File: src/rtl/dvi_video_timing_pkg.sv
// Shared types and default timing for the DVI raster generator.
//   COLOR_W / PIX_W : per-channel and packed {R,G,B} pixel widths
//   rgb_t           : packed pixel payload
//   VGA_*           : 640x480@60 default raster timing
package dvi_video_timing_pkg;

    localparam int unsigned COLOR_W = 8;
    localparam int unsigned PIX_W   = 3 * COLOR_W;

    typedef struct packed {
        logic [COLOR_W-1:0] r;
        logic [COLOR_W-1:0] g;
        logic [COLOR_W-1:0] b;
    } rgb_t;

    localparam logic [PIX_W-1:0] BORDER_DEFAULT = '0;

    // 640x480@60, 25.175 MHz pixel clock
    localparam int unsigned VGA_H_ACT  = 640;
    localparam int unsigned VGA_H_FP   = 16;
    localparam int unsigned VGA_H_SYNC = 96;
    localparam int unsigned VGA_H_BP   = 48;
    localparam int unsigned VGA_V_ACT  = 480;
    localparam int unsigned VGA_V_FP   = 10;
    localparam int unsigned VGA_V_SYNC = 2;
    localparam int unsigned VGA_V_BP   = 33;

endpackage

File: src/rtl/dvi_timing_counter.sv
// One raster axis: position counter plus region decode.
//   clk, rst : clock, synchronous active-high reset
//   inc      : advance one position (wraps after the last position)
//   clr      : force the count to 0 on the next edge (overrides inc)
//   cnt      : current position
//   wrap     : cnt is the last position of the axis
//   active   : cnt in [0, ACT)
//   sync     : cnt in [ACT+FP, ACT+FP+SYNC)
module dvi_timing_counter #(
    parameter int unsigned CW   = 12,
    parameter int unsigned ACT  = 640,
    parameter int unsigned FP   = 16,
    parameter int unsigned SYNC = 96,
    parameter int unsigned BP   = 48
) (
    input  logic          clk,
    input  logic          rst,
    input  logic          inc,
    input  logic          clr,
    output logic [CW-1:0] cnt,
    output logic          wrap,
    output logic          active,
    output logic          sync
);

    localparam int unsigned  TOTAL      = ACT + FP + SYNC + BP;
    localparam logic [CW-1:0] LAST       = CW'(TOTAL - 1);
    localparam logic [CW-1:0] ACT_END    = CW'(ACT);
    localparam logic [CW-1:0] SYNC_START = CW'(ACT + FP);
    localparam logic [CW-1:0] SYNC_END   = CW'(ACT + FP + SYNC);

    logic [CW-1:0] cnt_q;
    logic [CW-1:0] cnt_d;

    // Next position: clear wins, then wrap-or-increment
    always_comb begin
        cnt_d = cnt_q;
        if (clr) begin
            cnt_d = '0;
        end else if (inc) begin
            cnt_d = (cnt_q == LAST) ? '0 : cnt_q + CW'(1);
        end
    end

    always_ff @(posedge clk) begin
        if (rst) begin
            cnt_q <= '0;
        end else begin
            cnt_q <= cnt_d;
        end
    end

    assign cnt    = cnt_q;
    assign wrap   = (cnt_q == LAST);
    assign active = (cnt_q < ACT_END);
    assign sync   = (cnt_q >= SYNC_START) && (cnt_q < SYNC_END);

endmodule

File: src/rtl/dvi_video_timing.sv
// Raster timing generator and pixel fetcher for the DVI TX stage.
//   CLK, RESET        : pixel clock, synchronous active-high reset
//   EN                : run the raster; low holds counters at 0 and blanks outputs
//   PIX_DATA/EMPTY    : head word / empty flag of the upstream FWFT FIFO
//   PIX_RD            : FIFO pop, combinational from counters and PIX_EMPTY
//   TX_RED/GRN/BLU    : registered pixel, 0 in blanking, BORDER on underflow
//   TX_HS/TX_VS/TX_DE : registered syncs (polarity per HS_POL/VS_POL) and data enable
//   FRAME_START       : one-cycle pulse with the first active pixel of a frame
//   UNDERFLOW         : sticky underflow flag, cleared at frame start
module dvi_video_timing
    import dvi_video_timing_pkg::*;
#(
    parameter int unsigned       H_ACT  = VGA_H_ACT,
    parameter int unsigned       H_FP   = VGA_H_FP,
    parameter int unsigned       H_SYNC = VGA_H_SYNC,
    parameter int unsigned       H_BP   = VGA_H_BP,
    parameter int unsigned       V_ACT  = VGA_V_ACT,
    parameter int unsigned       V_FP   = VGA_V_FP,
    parameter int unsigned       V_SYNC = VGA_V_SYNC,
    parameter int unsigned       V_BP   = VGA_V_BP,
    parameter bit                HS_POL = 1'b0,
    parameter bit                VS_POL = 1'b0,
    parameter logic [PIX_W-1:0]  BORDER = BORDER_DEFAULT,
    parameter int unsigned       CW     = 12
) (
    input  logic               CLK,
    input  logic               RESET,
    input  logic               EN,
    input  logic [PIX_W-1:0]   PIX_DATA,
    input  logic               PIX_EMPTY,
    output logic               PIX_RD,
    output logic [COLOR_W-1:0] TX_RED,
    output logic [COLOR_W-1:0] TX_GRN,
    output logic [COLOR_W-1:0] TX_BLU,
    output logic               TX_HS,
    output logic               TX_VS,
    output logic               TX_DE,
    output logic               FRAME_START,
    output logic               UNDERFLOW
);

    logic [CW-1:0] h_cnt;
    logic [CW-1:0] v_cnt;
    logic          h_wrap;
    logic          v_wrap_unused;
    logic          h_active, v_active;
    logic          h_sync, v_sync;

    dvi_timing_counter #(
        .CW(CW), .ACT(H_ACT), .FP(H_FP), .SYNC(H_SYNC), .BP(H_BP)
    ) u_h_cnt (
        .clk    (CLK),
        .rst    (RESET),
        .inc    (EN),
        .clr    (~EN),
        .cnt    (h_cnt),
        .wrap   (h_wrap),
        .active (h_active),
        .sync   (h_sync)
    );

    // Vertical axis steps once per completed line
    dvi_timing_counter #(
        .CW(CW), .ACT(V_ACT), .FP(V_FP), .SYNC(V_SYNC), .BP(V_BP)
    ) u_v_cnt (
        .clk    (CLK),
        .rst    (RESET),
        .inc    (EN & h_wrap),
        .clr    (~EN),
        .cnt    (v_cnt),
        .wrap   (v_wrap_unused),
        .active (v_active),
        .sync   (v_sync)
    );

    logic de_w, hs_w, vs_w, frame_start_w, underflow_w;

    assign de_w          = h_active & v_active;
    assign hs_w          = h_sync ^ ~HS_POL;
    assign vs_w          = v_sync ^ ~VS_POL;
    assign frame_start_w = (h_cnt == '0) && (v_cnt == '0);
    assign underflow_w   = de_w & PIX_EMPTY;

    // Pop only while a real pixel is consumed; never during reset
    assign PIX_RD = EN & ~RESET & de_w & ~PIX_EMPTY;

    logic de_q, de_d;
    logic hs_q, hs_d;
    logic vs_q, vs_d;
    logic fs_q, fs_d;
    logic uf_q, uf_d;
    rgb_t rgb_q, rgb_d;

    // Single output stage; EN low forces blank/inactive but keeps the sticky flag
    always_comb begin
        de_d  = 1'b0;
        rgb_d = '0;
        hs_d  = ~HS_POL;
        vs_d  = ~VS_POL;
        fs_d  = 1'b0;
        uf_d  = uf_q;
        if (EN) begin
            de_d = de_w;
            hs_d = hs_w;
            vs_d = vs_w;
            fs_d = frame_start_w;
            if (de_w) begin
                rgb_d = PIX_EMPTY ? rgb_t'(BORDER) : rgb_t'(PIX_DATA);
            end
            // A set in the frame-start cycle wins over the clear
            if (underflow_w) begin
                uf_d = 1'b1;
            end else if (frame_start_w) begin
                uf_d = 1'b0;
            end
        end
    end

    always_ff @(posedge CLK) begin
        if (RESET) begin
            de_q  <= 1'b0;
            rgb_q <= '0;
            hs_q  <= ~HS_POL;
            vs_q  <= ~VS_POL;
            fs_q  <= 1'b0;
            uf_q  <= 1'b0;
        end else begin
            de_q  <= de_d;
            rgb_q <= rgb_d;
            hs_q  <= hs_d;
            vs_q  <= vs_d;
            fs_q  <= fs_d;
            uf_q  <= uf_d;
        end
    end

    assign TX_RED      = rgb_q.r;
    assign TX_GRN      = rgb_q.g;
    assign TX_BLU      = rgb_q.b;
    assign TX_HS       = hs_q;
    assign TX_VS       = vs_q;
    assign TX_DE       = de_q;
    assign FRAME_START = fs_q;
    assign UNDERFLOW   = uf_q;

endmodule
File: config.mk
export PLATFORM = ihp-sg13g2
export DESIGN_NAME = dvi_video_timing
export DESIGN_NICKNAME = d
export VERILOG_FILES = /design/src/rtl/dvi_video_timing_pkg.sv /design/src/rtl/dvi_timing_counter.sv /design/src/rtl/dvi_video_timing.sv
export SDC_FILE = /design/constraint.sdc
export NUM_CORES = 1
export LEC_CHECK = 0
export BUFFER_PORTS_ARGS = -buffer_cell sg13g2_buf_2
export CORE_MARGIN = 20
export CORE_UTILIZATION = 45
export CTS_CLUSTER_SIZE = 8
export DETAILED_ROUTE_END_ITERATION = 10
export MAX_ROUTING_LAYER = Metal4
export PLACE_DENSITY_LB_ADDON = 0.05
export REMOVE_ABC_BUFFERS = 1
export SKIP_CTS_REPAIR_TIMING = 1
export SLEW_MARGIN = 10
export SYNTH_ARGS = -nofsm -noshare
export SYNTH_HDL_FRONTEND = slang
export SYNTH_HIERARCHICAL = 1
export SYNTH_SLANG_ARGS = --single-unit
File: constraint.sdc
create_clock -name CLK -period 1.5 [get_ports CLK]
set_clock_uncertainty 0.15 [all_clocks]
set_input_delay 0.225 -clock CLK [delete_from_list [all_inputs] [get_ports CLK]]
set_output_delay 0.225 -clock CLK [all_outputs]
set_load 0.05 [all_outputs]
==> summary.md <==
| Metric | Value |
|---|---|
| Overall Power | 0.00263 W |
| Worst relative slew slack | 89.0% |
| CP max-delay cell | dfrbpq_2 |
| Post-Synthesis Cell Area | 4280 um2 |
| Vias in the first global route | 1808 |
| H-tree depth | 3 |
| Critical path, cell by cell | nor4_2 -> nand4_1 -> nor2_1 -> and2_1 -> nand3_1 -> buf_4 -> nor4_2 -> buf_1 -> xnor2_1 -> nor2_1 |
| Hold Vio Cnt, Final | 0 |
| Period utilisation layout | 103% |
| Max-Cap Viols | 0 |
| Average cell area after synthesis | 19.2 um2 |
| Routability cong. | 0.652 |
| Die W | 138 um |
| Worst setup margin | -0.0460 ns |
| Later-pin clock latency in the skew report | 0.23 ns |
| VDD IR max | roughly 0.0035 V |
| DP Worst Slack | -0.0591 ns |
| Core ar. | 9160 um2 |
| R2R cell count | 10 |
| Layout cell share with drive strength beyond 1 | 21.6% |
| Die Ht | 138 um |
| Wl on Metal2 | between 4000 and 5000 um |
| TNS Setup | -0.102 ns |
| Antenna cells | 0 |
| Synth warnings | 5 |
| Mean routed wirelength per cell | 20.2 um |
| Worst Path Required | 1.47 ns |
| # setup viols final | 4 |
| Least-Margin Pin Slew | 0.275 ns |
| F_max | 0.647 GHz |
| Gr ovfl total | 0 |
| Drc violations | 0 |
| CTS Buf Count | 9 |
| Die ar. | ~19000 um2 |
| Metal3 WL post-DR | 2880 um |
| Status | finished, violations left |
| Count of input and output buffers | 57 |
| Largest net degree at the start of global routing | 9 |
| Area Growth Syn to Fin | 37.8% |
| Crit. End Element | flop |
| Startpoint class of the critical path | flop |
| Flip-flop and latch area | 2610 um2 |
| Pwr dens | 445 nW/um2 |
| Global-route wire length before repair | 11400 um |
| Clock Sinks | 53 |
| Mapped Cells | 223 |
| Worst Hold Depth | 3 |
| RSZ-0062 raised after global routing | yes |
| Initial core utilization | 46.7% |
| GRT Overall Usage | 7.58% |
| Crit path DAT | 1.52 ns |
| Failing checks | setup timing |
| Metal4 wire length | 149 um |
| Max-slew violations | 0 |
| First-pass DRT Iterations | 4 |
| Fill cells | about 470 |
| DR vias | approximately 1900 |
| Design area | 5900 um2 |
| Most frequent cells in the layout | buf_2 (58), tiehi (53), dfrbpq_1 (48) |
| Post-Route WL | 7850 um |
| Area post-placement | roughly 5300 um2 |
| P_leak | 237 nW |
| CTS Root Cell | buf_4 |
| Final nets | 416 |
| Clock slew at reported path FFs | 0.05 ns |
| Core Util, Final | between 60% and 70% |
| Clk buf depth | 2 |
| I/O pin total | 58 |
| Via density | ~4.8 |
| DR iter-0 viols | 82 |
| Antenna Nets Post-Route | 0 |
| Crit Path Category | flop to flop |
| Min cycle time layout | ~1.5 ns |
| Most common cell after layout, fill and taps aside | buf_2 |
| Slowest stage delay, CP | 0.19 ns |
| Cell row count | 25 |
| Peak fanout along the critical path | 5 |
| Post-DP HPWL | 5740 um |
| Max-fanout violation count | 0 |
| Multi-input logic area | 1530 um2 |
| HP Class | input pin to flop |
| TAP cells | 0 |
| Initial antenna violation count | 0 |
| CTS tree | built |
==> metal layers <==
metal / share of wire (%) / vias up / global-route usage (%)
Metal1: - / 1062 / -
Metal2: 61 / 772 / 15.0
Metal3: 37 / 27 / 7.72
Metal4: 1.9 / 0 / 0
Metal5: 0 / - / -
==> worst max-delay path, delay by kind of cell, from the launching register on <==
| kind | cells | cell delay (ns) |
|---|---|---|
| xor+xnor | 1 | 0.09 |
| buf+inv | 2 | 0.22 |
| flops | 1 | 0.19 |
| simple gates | 7 | 0.78 |
==> where the power goes <==
part / switching [W] / total (W) / internal [W]
Sequential: 0.00000379 / 0.00193 / 0.00192
Clock: 0.000297 / 0.000524 / 0.000227
Combinational: 0.0000916 / 0.000175 / 0.0000830
Total: 0.000392 / 0.00263 / 0.00223
==> stage by stage <==
stage / cells / hold WS, ns
after floorplan: 267 / 0.134
after detailed placement: 349 / 0.151
after CTS: 361 / -0.0263
after global routing: 389 / 0.0114
final: 389 / 0.0137
after global placement: 349 / 0.144
==> cell type report <==
class,instances,share of cell area [%]
clock buffers,9,2.21
inverters,11,1.01
repair buffers,110,19.8
multi-input cells,150,26.0
flip-flops and latches,53,44.2
tie cells,53,6.52
clock inverters,3,0.277
==> registers in the layout (all words and copies together), names as in the netlist <==
name,flops
UNDERFLOW,1
TX_HS,1
TX_DE,1
TX_RED,8
TX_VS,1
u_v_cnt/cnt,12
u_h_cnt/cnt,12
TX_BLU,8
FRAME_START,1
TX_GRN,8
==> worst paths after layout <==
kind / startpoint / to / slack [ns]
worst min-delay path: PIX_EMPTY / UNDERFLOW / 0.01
worst max register to register: u_h_cnt/cnt[5] / u_v_cnt/cnt[10] / -0.05
worst min register to register: UNDERFLOW / UNDERFLOW / 0.16
worst max-delay path: u_h_cnt/cnt[5] / u_v_cnt/cnt[10] / -0.05
No activity file was read; power rests on OpenSTA's default activity.
